===== src/rtl/fptd_iter_sched.sv =====
// Iteration scheduler for the fully parallel turbo decoder: sequences load/clear,
// alternating odd/even half-iterations, drain and the decoded-frame handshake.
module fptd_iter_sched #(
  parameter int ITER_W    = 6,
  parameter int HALF_CYC  = 2,
  parameter int DRAIN_CYC = 1
) (
  input  logic              Clock,
  input  logic              nReset,
  input  logic              frame_valid,
  output logic              frame_ready,
  input  logic [ITER_W-1:0] num_iter,
  input  logic              early_stop,
  input  logic              abort,
  output logic              load_en,
  output logic              clear_state,
  output logic              odd_en,
  output logic              even_en,
  output logic [ITER_W-1:0] iter_cnt,
  output logic              busy,
  output logic              out_valid,
  input  logic              out_ready,
  output logic [ITER_W-1:0] iters_used
);

  localparam logic [2:0] S_IDLE  = 3'd0;
  localparam logic [2:0] S_LOAD  = 3'd1;
  localparam logic [2:0] S_ODD   = 3'd2;
  localparam logic [2:0] S_EVEN  = 3'd3;
  localparam logic [2:0] S_DRAIN = 3'd4;
  localparam logic [2:0] S_DONE  = 3'd5;

  localparam logic [3:0] HALF_LAST  = 4'(HALF_CYC - 1);
  localparam logic [3:0] DRAIN_LAST = 4'(DRAIN_CYC - 1);

  logic [2:0]        state;
  logic [3:0]        hcnt;
  logic [ITER_W-1:0] target;
  logic [ITER_W-1:0] iter_q;
  logic [ITER_W-1:0] used_q;
  logic [ITER_W-1:0] iter_nxt;
  logic              half_last;
  logic              done_hit;

  assign iter_nxt  = iter_q + ITER_W'(1);
  assign half_last = (hcnt == HALF_LAST);
  // Only consulted in the final EVEN cycle, so early_stop is ignored elsewhere.
  assign done_hit  = (iter_nxt == target) || early_stop;

  always_ff @(posedge Clock or negedge nReset) begin
    if (!nReset) begin
      state  <= S_IDLE;
      hcnt   <= '0;
      target <= '0;
      iter_q <= '0;
      used_q <= '0;
    end else if (abort && (state != S_IDLE)) begin
      state <= S_IDLE;
      hcnt  <= '0;
    end else begin
      case (state)
        S_IDLE: begin
          if (frame_valid) begin
            target <= (num_iter == '0) ? ITER_W'(1) : num_iter;
            iter_q <= '0;
            hcnt   <= '0;
            state  <= S_LOAD;
          end
        end
        S_LOAD: begin
          hcnt  <= '0;
          state <= S_ODD;
        end
        S_ODD: begin
          if (half_last) begin
            hcnt  <= '0;
            state <= S_EVEN;
          end else begin
            hcnt <= hcnt + 4'd1;
          end
        end
        S_EVEN: begin
          if (half_last) begin
            hcnt <= '0;
            if (done_hit) begin
              used_q <= iter_nxt;
              state  <= (DRAIN_CYC == 0) ? S_DONE : S_DRAIN;
            end else begin
              iter_q <= iter_nxt;
              state  <= S_ODD;
            end
          end else begin
            hcnt <= hcnt + 4'd1;
          end
        end
        S_DRAIN: begin
          if (hcnt == DRAIN_LAST) begin
            hcnt  <= '0;
            state <= S_DONE;
          end else begin
            hcnt <= hcnt + 4'd1;
          end
        end
        S_DONE: begin
          if (out_ready) begin
            state <= S_IDLE;
          end
        end
        default: state <= S_IDLE;
      endcase
    end
  end

  assign frame_ready = (state == S_IDLE);
  assign load_en     = (state == S_LOAD);
  assign clear_state = (state == S_LOAD);
  assign odd_en      = (state == S_ODD);
  assign even_en     = (state == S_EVEN);
  assign busy        = (state != S_IDLE);
  assign out_valid   = (state == S_DONE);
  assign iter_cnt    = iter_q;
  assign iters_used  = used_q;

endmodule

===== config.mk =====
export PLATFORM = asap7
export DESIGN_NAME = fptd_iter_sched
export DESIGN_NICKNAME = d
export VERILOG_FILES = /design/src/rtl/fptd_iter_sched.sv
export SDC_FILE = /design/constraint.sdc
export NUM_CORES = 1
export LEC_CHECK = 0
export ABC_AREA = 0
export BUFFER_PORTS_ARGS = -buffer_cell BUFx2_ASAP7_75t_R
export CAP_MARGIN = 20
export CORE_MARGIN = 1.2
export CORE_UTILIZATION = 34
export CORNER = WC
export DETAILED_ROUTE_END_ITERATION = 10
export PLACE_DENSITY_LB_ADDON = 0.2
export SLEW_MARGIN = 40
export SYNTH_ARGS = -nofsm -noshare
export SYNTH_HDL_FRONTEND = slang
export SYNTH_SLANG_ARGS = --single-unit

===== constraint.sdc =====
# times in ps, capacitances in fF
create_clock -name Clock -period 840 [get_ports Clock]
set_clock_uncertainty 5 [all_clocks]
set_input_delay 126 -clock Clock [delete_from_list [all_inputs] [get_ports Clock]]
set_output_delay 126 -clock Clock [all_outputs]
set_load 1 [all_outputs]

Yosys cells after proc, flatten, opt, wreduce, memory -nomap -nowiden
Index checks and enable logic that the tools add are counted.

Flip-flop bits (word level): 25. Input bits: 12. Output and inout bits: 19. Logic and storage cells: 55.

Add/sub/neg operators: 2. Equality and inequality tests: 15. Multiplexer cells: 18. Bitwise gates (word level): 1. Reduce and logical (&&, ||, !) cells: 14.

Operator list (count): $mux W6 (4); $mux W3 (7); $pmux W3 S6 (1); $mux W4 (4); $pmux W4 S4 (1); $pmux W6 S2 (1); $reduce_and A5 Y1 (2); $ne A3 B1 Y1 const B (3); $add A6 B1 Y6 const B (1); $eq A3 B2 Y1 const B (2); $eq A3 B3 Y1 const B (2); $eq A6 B6 Y1 (1); $logic_not A6 Y1 (1); $reduce_bool A5 Y1 (1); $add A4 B1 Y4 const B (1); $eq A4 B1 Y1 const B (1); $logic_not A4 Y1 (1); $ne A2 B2 Y1 const B (2); $reduce_and A4 Y1 (1); $eq A3 B1 Y1 const B (1); $logic_not A3 Y1 (1); $ne A3 B2 Y1 const B (1); $ne A3 B3 Y1 const B (1); $reduce_and A3 Y1 (1); 8 further kinds (8).

Logic depth before layout (Yosys ltp)
Gate-level depths: netlist of run 1.

Depth in word-level cells: 7. Mapped depth: 8. Mapped depth without buffers: 6.

Worst setup path after synthesis of run 1
OpenSTA, ideal clock, no wires.

Path type: register to register. Start point: register iter_q[1] (netlist: iter_cnt[1]). End point: register used_q[5] (netlist: iters_used[5]). Setup time: 38.7 ps. Arrival: 422.4 ps. Required time: 796.3 ps. Setup slack: 374.0 ps. Cell stages (with the launch flop): 9. Buffers on the path: 2. Clock period less this slack: 466.0 ps. Path through: DFFASRHQNx1 -> BUFx6f -> OR3x1 -> XNOR2x2 -> XNOR2x1 -> OA31x2 -> BUFx6f -> OR4x1 -> OAI21x1.

Longest elaborated chain between the ends: 4.

RTL lines: start, declared (RTL line 39) `logic [ITER_W-1:0] iter_q;`; start signal, assigned (RTL line 89) `iter_q <= iter_nxt;`; $add A6 B1 Y6 * (RTL line 45) `assign iter_nxt = iter_q + ITER_W'(1);`; $eq A6 B6 Y1 (RTL line 48) `assign done_hit = (iter_nxt == target) || early_stop;`; $logic_or A1 B1 Y1 (RTL line 48); $reduce_and A4 Y1 (no line); end signal, assigned (RTL line 86) `used_q <= iter_nxt;`; end, declared (RTL line 40) `logic [ITER_W-1:0] used_q;`.

Every way passes the cells marked *; elsewhere a longest branch is shown, timed or not. A chain may end at the register's enable or synchronous reset.

Worst setup path in the final report of run 1
Start point: register state[1]. End point: output even_en.

Longest elaborated chain between the ends: 1.

RTL lines: start, declared (RTL line 36) `logic [2:0] state;`; start signal, assigned (RTL line 87) `state <= (DRAIN_CYC == 0) ? S_DONE : S_DRAIN;`; $eq A3 B2 Y1 (RTL line 118) `assign even_en = (state == S_EVEN);`; end, declared (RTL line 18) `output logic even_en,`.

Every way passes these cells.

==> flow_summary.yaml, run 1 <==
pwr:
  peakVddDrop_v: 0.00107
  p_per_area_nw_per_um2: 4730
  total_power_uw: 140
  clockPowerShare_pct: 11.0
  cellLeakagePower_nw: 296
  internal-power_uw: 79.9
  p_comb_share_pct: 55.6
  p_switching_uw: 59.4
  p_sw_share_pct: 42.6
  seq_power_share_pct: 33.3
clock_tree:
  root_buffer: "BUFx2"
  cts_hold_buffers: 0
  cts_max_level: 1
  cts_setup_buffers: 0
  clk_latency_ps: 76
  ctsResizeCount: 0
  cts_tree: "done"
  clkSinkCount: 25
  path_clk_slew_ps: 65
  clk_path_buf_depth: 2
  numCtsBuffers: 3
timing:
  tns_ps: 0
  fin_ws_ps: 195
  rsz0062_at_grt: "false"
  setup_viol: 0
  finalHoldViolCount: 0
  fmax_ghz: 1.55
  fin_crit_ps: 645
  worst_pin_slew_ps: 176
  fin_crit_sh_pct: 76.8
  maxSlewHeadroom_pct: 44.9
  drv_slew: 0
detailed_routing:
  avgRoutedWirePerCell_um: 1.56
  drc: 0
  routed-wl-m4_um: 31
  wl_m2_um: 186
  vias: 1769
  drt_iter0_drc: 31
  ant_nets: 0
  routed_wirelength_um: 458
  via_per_inst: 6.02
  firstDrtPassIters: 2
  m3WireLength_um: 220
global_routing:
  grt_usage_pct: 4.71
  use_m2_pct: 10.3
  gr-usage-m4_pct: 1.52
  overflow: 0
  grt-busiest-layer: "M2"
  grt_pass1_vias: 1620
  grt_max_degree: 26
  grt_pass1_wl_um: 746
  m3_usage_pct: 9.24
floorplanning:
  start_util_pct: 34.8
  die_y_um: 10.9
  dieWidth_um: 10.9
  std_cell_rows: 31
  io_pins: 31
  die_area_um2: 119
  core_um2: 71.0
worst_setup_path:
  crit_path_top_delay_cell: "DFFASRHQNx1"
  required_ps: 709
  worstPathArrival_ps: 514
  path_class: "register to output pin"
  cp-start-kind: "register"
  slowest_delay_ps: 171
  critPathCaptureType: "output pin"
  critPathBufInv: 2
  cpLargestDelayFamily: "flip-flops"
  crit_chain: "NOR2x1, NAND2x1, INVx1, BUFx2"
  crit_fanout: 14
hold_path:
  hp-class: "primary input to asynchronous set/reset pin"
layout:
  antenna_cells: 0
  utilization_pct: 41.6
  finalNetCount: 245
  area_delta_synth_final_pct: 19.6
  drive_gt1_share_pct: 29.3
synthesis:
  synth_cells: 183
  syn_area_um2: 24.7
  synth_warnings: 1
  yosysSeqAreaShare_pct: 38.4
  ys_seq_elements: 25
  synth.distinct_cells: 33
  avgSynthCellArea_um2: 0.135
placement:
  globalplace.congestion: 0.499
  dp_hpwl_um: 355
  dp_slack_ps: 289
  io_buffers: 30
flow_run:
  cap_violations: 0
run_status:
  outcome: "finished clean"
==> cell usage in the layout, fill, tap and decap left out, types with 4 or more instances in the layout <==
cell,synthesis,routed
OR3x1,6,6
AND3x1,8,8
OR4x1,8,8
XNOR2x2,9,9
AND4x1,4,4
NOR2x1,12,12
OAI21x1,8,8
AND2x2,6,6
NAND2x1,8,8
INVx1,27,27
DFFASRHQNx1,25,25
BUFx2,10,33
OA21x2,8,8
TIEHIx1,1,25
AO21x1,15,15
==> routing by layer <==
metal  vias to the layer above  part of all wire (%)
M7                           -                     0
M6                           0                     0
M5                           0                   4.4
M4                          16                   6.8
M3                          69                    48
M2                         997                    41
M1                         687                     -
==> path summary, 6_finish.rpt <==
| check | startpoint | to | slack, ps | depth (start not counted) |
|---|---|---|---|---|
| setup / recovery | state[1]$_DFFE_PN0P_ | even_en | 195 | 4 |
| hold / removal | nReset | iters_used[2]$_DFFE_PN0P_ | 24 | 1 |
| setup reg to reg | iter_cnt[1]$_DFFE_PN0P_ | iters_used[5]$_DFFE_PN0P_ | 306 | 6 |
| hold reg to reg | iters_used[4]$_DFFE_PN0P_ | iters_used[4]$_DFFE_PN0P_ | 74 | 1 |
| max in group asynchronous | nReset | iter_cnt[1]$_DFFE_PN0P_ | 742 | 2 |
| min in group Clock | num_iter[2] | target[2]$_DFFE_PN0P_ | 62 | 2 |
==> state kept, by name, indices dropped and copies added, names as in the netlist <==
| register | count |
|---|---|
| hcnt | 4 |
| iter_cnt | 6 |
| iters_used | 6 |
| state | 3 |
| target | 6 |
==> logic make-up after synthesis <==
family / after synthesis / share of synthesized area, %
xor+xnor: 13 / 8.56
simple gates: 59 / 22.6
buf+inv: 40 / 9.27
fa+ha+maj: 1 / 0.532
compound gates: 44 / 20.5
other cells: 1 / 0.177
flops: 25 / 38.4
==> metrics by stage <==
step	area, um^2	hold WS (ps)	std cells
floorplan	25.7	74.0	207
global placement	28.6	77.2	286
detailed placement	28.6	78.0	286
CTS	29.0	59.7	290
global route	29.5	16.6	294
finish	29.5	23.9	294
==> power by group through the flow <==
stage          sequential, mW  clock, mW  combinational [mW]
5_1_grt                0.0477     0.0164              0.0825
3_5_place_dp           0.0484          0              0.0760
3_3_place_gp           0.0484          0              0.0760
4_1_cts                0.0478     0.0157              0.0761
2_1_floorplan          0.0420          0              0.0714
6_report               0.0465     0.0154              0.0777
==> cells in the mapped netlist <==
| library cell | instances | area [um^2] |
|---|---|---|
| TIEHIx1 | 1 | 0.0437 |
| OAI21x1 | 8 | 0.933 |
| AOI211x1 | 1 | 0.175 |
| AND4x1 | 4 | 0.408 |
| OA31x2 | 1 | 0.219 |
| XNOR2x2 | 9 | 1.44 |
| XOR2x2 | 2 | 0.321 |
| NOR2x1 | 12 | 1.05 |
| NAND2x1 | 8 | 0.700 |
| BUFx6f | 2 | 0.292 |
| AOI221x1 | 1 | 0.204 |
| AO21x1 | 15 | 1.31 |
| OR5x1 | 2 | 0.233 |
| MAJx2 | 1 | 0.131 |
| AND2x2 | 6 | 0.525 |
| AO32x1 | 3 | 0.350 |
| BUFx2 | 10 | 0.729 |
| OAI22x1 | 3 | 0.437 |
| BUFx3 | 1 | 0.0875 |
| OR2x2 | 2 | 0.175 |
| AOI22x1 | 1 | 0.146 |
| DFFASRHQNx1 | 25 | 9.48 |
| NAND3x1 | 1 | 0.160 |
| OA21x2 | 8 | 0.816 |
| AND3x1 | 8 | 0.700 |
| AND5x1 | 1 | 0.117 |
| OR4x1 | 8 | 0.816 |
| AOI21x1 | 2 | 0.233 |
| OR3x1 | 6 | 0.525 |
| NOR3x1 | 1 | 0.160 |
| AO31x2 | 1 | 0.233 |
| XNOR2x1 | 2 | 0.350 |
| INVx1 | 27 | 1.18 |
==> cell type report <==
| class | instances | area [um^2] |
|---|---|---|
| tie | 25 | 1.09 |
| sequential | 25 | 9.48 |
| fill | 399 | 41.5 |
| clock buffer | 4 | 0.423 |
| tap | 62 | 1.81 |
| timing repair buffer | 34 | 2.65 |
| multi-input combinational | 117 | 12.9 |
| inverter | 27 | 1.18 |
Note: power is estimated with default switching activity, not from simulation.
==> inputs of run 2 (changes only) <==
--- a/config.mk
+++ b/config.mk
@@ -5,7 +5,7 @@
 export SDC_FILE = /design/constraint.sdc
 export NUM_CORES = 1
 export LEC_CHECK = 0
-export ABC_AREA = 0
+export ABC_AREA = 1
 export BUFFER_PORTS_ARGS = -buffer_cell BUFx2_ASAP7_75t_R
 export CAP_MARGIN = 20
 export CORE_MARGIN = 1.2
==> constraint.sdc (replaced) <==
# times in ps, capacitances in fF
create_clock -name Clock -period 670 [get_ports Clock]
set_clock_uncertainty 5 [all_clocks]
set_input_delay 100.5 -clock Clock [delete_from_list [all_inputs] [get_ports Clock]]
set_output_delay 100.5 -clock Clock [all_outputs]
set_load 1 [all_outputs]
==> run 2 against run 1 <==
Compared with the run above: combinational power is 34% higher; first-iteration DRC count is 19% lower; power rose by 24%; die area is 11% higher; register-to-register slack lost 230 ps; sequential power rose by 4.7%.
==> flow_summary.yaml, run 2 <==
run_status:
  outcome: "finished clean"
timing:
  fin_crit_ps: 589
  tns_ps: 0
  setup_viol: 0
  worst_pin_slew_ps: 146
  finalHoldViolCount: 0
  timing.hold.ws_ps: 22.7
  fmax_ghz: 1.70
  fin_crit_sh_pct: 87.9
  drv_slew: 0
  rsz0062_at_grt: "false"
  maxSlewHeadroom_pct: 54.3
detailed_routing:
  avgRoutedWirePerCell_um: 1.54
  m3WireLength_um: 258
  firstDrtPassIters: 2
  drt_iter0_drc: 25
  vias: 1962
  drc: 0
  ant_nets: 0
  wl_m2_um: 226
  via_per_inst: 5.67
  routed-wl-m4_um: 33
  routed_wirelength_um: 532
synthesis:
  synth_common_cells: "39 x NAND2x1, 37 x INVx1, 25 x DFFASRHQNx1, 20 x NOR2x1"
  synth.distinct_cells: 29
  synth_top_area_share_pct: 33.6
  syn_area_um2: 28.2
  yosysSeqAreaShare_pct: 33.6
  ys_seq_elements: 25
  synthTopCellsByArea: "DFFASRHQNx1 34%, NAND2x1 12%, NOR2x1 6.2%"
  ys.flop_type: "DFFASRHQNx1"
  synth.most_common_cell: "NAND2x1"
  avgSynthCellArea_um2: 0.125
  synth_cells: 226
  yosysTopAreaCell: "DFFASRHQNx1"
  synth_warnings: 1
  async_flop_share_pct: 100
floorplanning:
  dieWidth_um: 11.5
  start_util_pct: 35.1
  io_pins: 31
  std_cell_rows: 33
  die_y_um: 11.5
  die_area_um2: 132
  core_um2: 80.4
global_routing:
  grt_usage_pct: 5.01
  grt_pass1_wl_um: 870
  overflow: 0
  grt_pass1_vias: 1814
  grt_max_degree: 26
placement:
  io_buffers: 30
  dp_hpwl_um: 423
  globalplace.congestion: 0.520
  placed_area_um2: 32.6
layout:
  area_delta_synth_final_pct: 18.8
  drive_gt1_share_pct: 25.0
  final_common_cell: "NAND2x1"
  finalNetCount: 293
  final_area_um2: 33.5
  antenna_cells: 0
  final_cell_mix: "39 x NAND2x1, 37 x INVx1, 34 x BUFx2"
pwr:
  cellLeakagePower_nw: 325
  peakVddDrop_v: 0.00149
  p_per_area_nw_per_um2: 5150
worst_setup_path:
  required_ps: 715
  critPathBufInv: 2
  critPathCaptureType: "register"
  crit_path_top_delay_cell: "DFFASRHQNx1"
  reg2reg_slack_ps: 81
  crit_chain: "BUFx3, BUFx3, NOR3x2, NAND3x2, XOR2x2, XOR2x1, NAND2x1, AOI21x1, OA21x2"
  crit_fanout: 7
  path_class: "register to register"
  worstPathArrival_ps: 634
  cpLargestDelayFamily: "compound AO/OA/AOI/OAI gates"
  cp-start-kind: "register"
  cp_common_cell: "BUFx3"
  slowest_delay_ps: 129
clock_tree:
  root_buffer: "BUFx2"
  cts_tree: "done"
  clk_path_buf_depth: 2
  ctsResizeCount: 0
  clk_latency_ps: 77
  path_clk_slew_ps: 73
  clkSinkCount: 25
  cts_max_level: 1
  numCtsBuffers: 3
flow_run:
  cap_violations: 0
hold_path:
  hp-class: "primary input to asynchronous set/reset pin"
[run 2: cell types whose count changed after synthesis, moves of 4 or more]
cell	previous run	this run
BUFx2	10	6
INVx1	27	37
OR4x1	8	1
NOR2x1	12	20
AND4x1	4	0
OA21x2	8	4
AND3x1	8	14
NAND3x1	1	9
OAI21x1	8	14
AO21x1	15	10
NAND2x1	8	39
XNOR2x2	9	1
[run 2: repair_timing]
item | in CTS | in global routing
setup buffers | 0 | 0
hold buffers | 0 | 1
hold endpoints to repair | 0 | 3
[run 2: area by class of cell]
class / count / area (um^2)
clock buffers: 4 / 0.423
fillers: 465 / 46.8
inverters: 40 / 1.79
multi-input cells: 151 / 16.1
flip-flops and latches: 25 / 9.48
well taps: 66 / 1.92
tie cells: 25 / 1.09
repair buffers: 35 / 2.73
[run 2: stage by stage]
step                      worst slack (ps)  cells  power (mW)  util [%]
after CTS                             79.7    341       0.172      41.0
after floorplan                        175    250       0.140         -
after global routing                  51.8    346       0.181      41.7
after detailed placement              91.5    337       0.153      40.5
after global placement                93.5    337       0.153      40.5
final                                 81.1    346       0.173      41.7
[run 2: worst reg2reg max path, delay by kind of cell (launching register included)]
family                    cells  stage delay, ps
AOI/OAI and AO/OA             2             131
xor gates and xnor gates      2             120
buffers and inverters         2              91
DFF                           1             129
and+or+nand+nor               3              86
[run 2: metal layers]
| layer | share of wire, % | GRT usage [%] | vias up |
|---|---|---|---|
| M7 | 0 | 0 | - |
| M6 | 0 | 0 | 0 |
| M5 | 2.6 | 1.07 | 0 |
| M4 | 6.2 | 1.67 | 14 |
| M3 | 48 | 9.94 | 79 |
| M2 | 42 | 11.7 | 1086 |
| M1 | - | - | 783 |
[run 2: final timing paths]
kind | to | start | cells after the start
min reg2reg | target[0]$_DFFE_PN0P_ | target[0]$_DFFE_PN0P_ | 1
min in group Clock | target[0]$_DFFE_PN0P_ | num_iter[0] | 3
min | hcnt[1]$_DFFE_PN0P_ | nReset | 2
max reg2reg | state[2]$_DFFE_PN0P_ | iter_cnt[0]$_DFFE_PN0P_ | 9
max | state[2]$_DFFE_PN0P_ | iter_cnt[0]$_DFFE_PN0P_ | 9
max in group asynchronous | state[2]$_DFFE_PN0P_ | nReset | 3
[run 2: where the power goes]
part / switching [mW] / leakage [nW] / internal (mW)
Sequential: 0.0105 / 50.2 / 0.0382
Combinational: 0.0591 / 268 / 0.0448
Clock: 0.0110 / 7.07 / 0.00856
Total: 0.0806 / 325 / 0.0916
[run 2: kinds of logic after synthesis]
kind of cell              after synthesis  share of synthesized area (%)
other                                   1                          0.155
xor gates and xnor gates                8                           4.65
DFF                                    25                           33.6
and+or+nand+nor                       106                           38.1
AOI/OAI and AO/OA                      37                           14.2
buffers and inverters                  49                           9.25
==> inputs of run 3 (changes only) <==
--- a/config.mk
+++ b/config.mk
@@ -8,10 +8,11 @@
 export ABC_AREA = 1
 export BUFFER_PORTS_ARGS = -buffer_cell BUFx2_ASAP7_75t_R
 export CAP_MARGIN = 20
-export CORE_MARGIN = 1.2
+export CORE_MARGIN = 2.5
 export CORE_UTILIZATION = 34
 export CORNER = WC
 export DETAILED_ROUTE_END_ITERATION = 10
+export GPL_TIMING_DRIVEN = 0
 export PLACE_DENSITY_LB_ADDON = 0.2
 export SLEW_MARGIN = 40
 export SYNTH_ARGS = -nofsm -noshare
==> run 3 against run 2 <==
Compared with the run above: via count is 2.7% lower; power is 2.9% higher; first-iteration DRC count stayed put; worst setup slack better by 57 ps; non-clock buffer count is 7 higher; core utilization is 2.1 points higher; hold slack worse by 1.6 ps; sequential power is 6.6% lower.
==> flow_summary.yaml, run 3 (synthesis gave the netlist of run 2 again) <==
run_status:
  outcome: "finished clean"
layout:
  drive_gt1_share_pct: 26.8
  finalNetCount: 300
  antenna_cells: 0
  area_delta_synth_final_pct: 20.9
  final_cell_mix: "40 x BUFx2, 39 x NAND2x1, 37 x INVx1"
  final_common_cell: "BUFx2"
global_routing:
  grt_max_degree: 26
  grt_pass1_wl_um: 878
  grt_pass1_vias: 1806
  overflow: 0
  grt_usage_pct: 3.46
worst_setup_path:
  critPathCaptureType: "register"
  cpLargestDelayFamily: "simple AND/OR/NAND/NOR gates"
  worstPathArrival_ps: 577
  crit_path_top_delay_cell: "DFFASRHQNx1"
  slowest_delay_ps: 141
  path_class: "register to register"
  required_ps: 715
  crit_chain: "INVx2, NAND3x2, NAND2x2, INVx1, OAI21x1, AND2x2, NAND2x1, OAI21x1, NAND2x1, OAI21x1, NAND2x1"
  cp-start-kind: "register"
  critPathBufInv: 2
  crit_fanout: 6
timing:
  fin_crit_sh_pct: 79.3
  fmax_ghz: 1.88
  maxSlewHeadroom_pct: 57.2
  fin_ws_ps: 139
  timing.hold.ws_ps: 21.1
  fin_crit_ps: 531
  setup_viol: 0
  tns_ps: 0
  finalHoldViolCount: 0
  rsz0062_at_grt: "false"
  worst_pin_slew_ps: 137
  drv_slew: 0
detailed_routing:
  drt_iter0_drc: 25
  wl_m2_um: 236
  drc: 0
  highest-signal-layer: "M5"
  avgRoutedWirePerCell_um: 1.57
  firstDrtPassIters: 2
  m3WireLength_um: 233
  via_per_inst: 5.44
  ant_nets: 0
  vias: 1909
  routed-wl-m4_um: 57
  routed_wirelength_um: 551
clock_tree:
  clk_latency_ps: 77
  clkSinkCount: 25
  numCtsBuffers: 3
  cts_tree: "done"
  path_clk_slew_ps: 67
  ctsResizeCount: 0
  cts_max_level: 1
  clk_path_buf_depth: 2
  root_buffer: "BUFx2"
pwr:
  p_per_area_nw_per_um2: 5200
  peakVddDrop_v: 0.00140
  cellLeakagePower_nw: 340
hold_path:
  hp-class: "primary input to asynchronous set/reset pin"
floorplanning:
  start_util_pct: 36.2
  dieWidth_um: 14.1
  die_y_um: 14.1
  std_cell_rows: 32
  die_area_um2: 199
  io_pins: 31
  core_um2: 77.9
placement:
  io_buffers: 30
  dp_slack_ps: 145
  dp_hpwl_um: 458
  globalplace.congestion: 0.546
flow_run:
  cap_violations: 0
[run 3: cell types whose count changed in the layout (fill, tap and decap cells not counted), sizes merged]
cell / previous run / this run
BUF: 39 / 46
[run 3: through the flow]
| stage | instance area (um^2) | utilization, % | power, mW | instances |
|---|---|---|---|---|
| finish | 34.1 | 43.8 | 0.177 | 351 |
| CTS | 33.7 | 43.3 | 0.179 | 348 |
| floorplan | 29.3 | - | 0.140 | 250 |
| global placement | 33.3 | 42.8 | 0.159 | 344 |
| detailed placement | 33.3 | 42.8 | 0.160 | 344 |
| global route | 34.1 | 43.8 | 0.187 | 351 |
[run 3: path summary, 6_finish.rpt]
path / slack (ps) / endpoint / startpoint / cells after the start
worst max-delay path: 139 / iters_used[4]$_DFFE_PN0P_ / iter_cnt[2]$_DFFE_PN0P_ / 11
worst min-delay path: 21 / target[0]$_DFFE_PN0P_ / nReset / 2
worst max register to register: 139 / iters_used[4]$_DFFE_PN0P_ / iter_cnt[2]$_DFFE_PN0P_ / 11
worst min register to register: 85 / target[0]$_DFFE_PN0P_ / target[0]$_DFFE_PN0P_ / 1
max in group asynchronous: 531 / state[2]$_DFFE_PN0P_ / nReset / 4
min in group Clock: 47 / target[0]$_DFFE_PN0P_ / num_iter[0] / 3
[run 3: layout make-up]
type | count | area, um^2
Inverter | 40 | 1.79
Sequential cell | 25 | 9.48
Buffer | 9 | 0.816
Timing Repair Buffer | 33 | 2.55
Fill cell | 442 | 43.8
Multi-Input combinational cell | 151 | 16.1
Clock buffer | 4 | 0.423
Tap cell | 64 | 1.87
Tie cell | 25 | 1.09
[run 3: routing by layer]
layer	up-vias	GRT usage, %
M7	-	0
M6	0	0
M5	0	1.27
M4	16	2.01
M3	70	5.96
M2	1025	7.82
M1	798	-
[run 3: power by group]
group / switching, mW / total, mW / internal [mW]
clock: 0.0108 / 0.0194 / 0.00856
sequential: 0.00721 / 0.0455 / 0.0382
combinational: 0.0632 / 0.113 / 0.0491
[run 3: what timing repair did]
item                      4_1_cts  5_1_grt
hold buffers                    0        1
setup buffers                   0        0
hold endpoints to repair        0        4
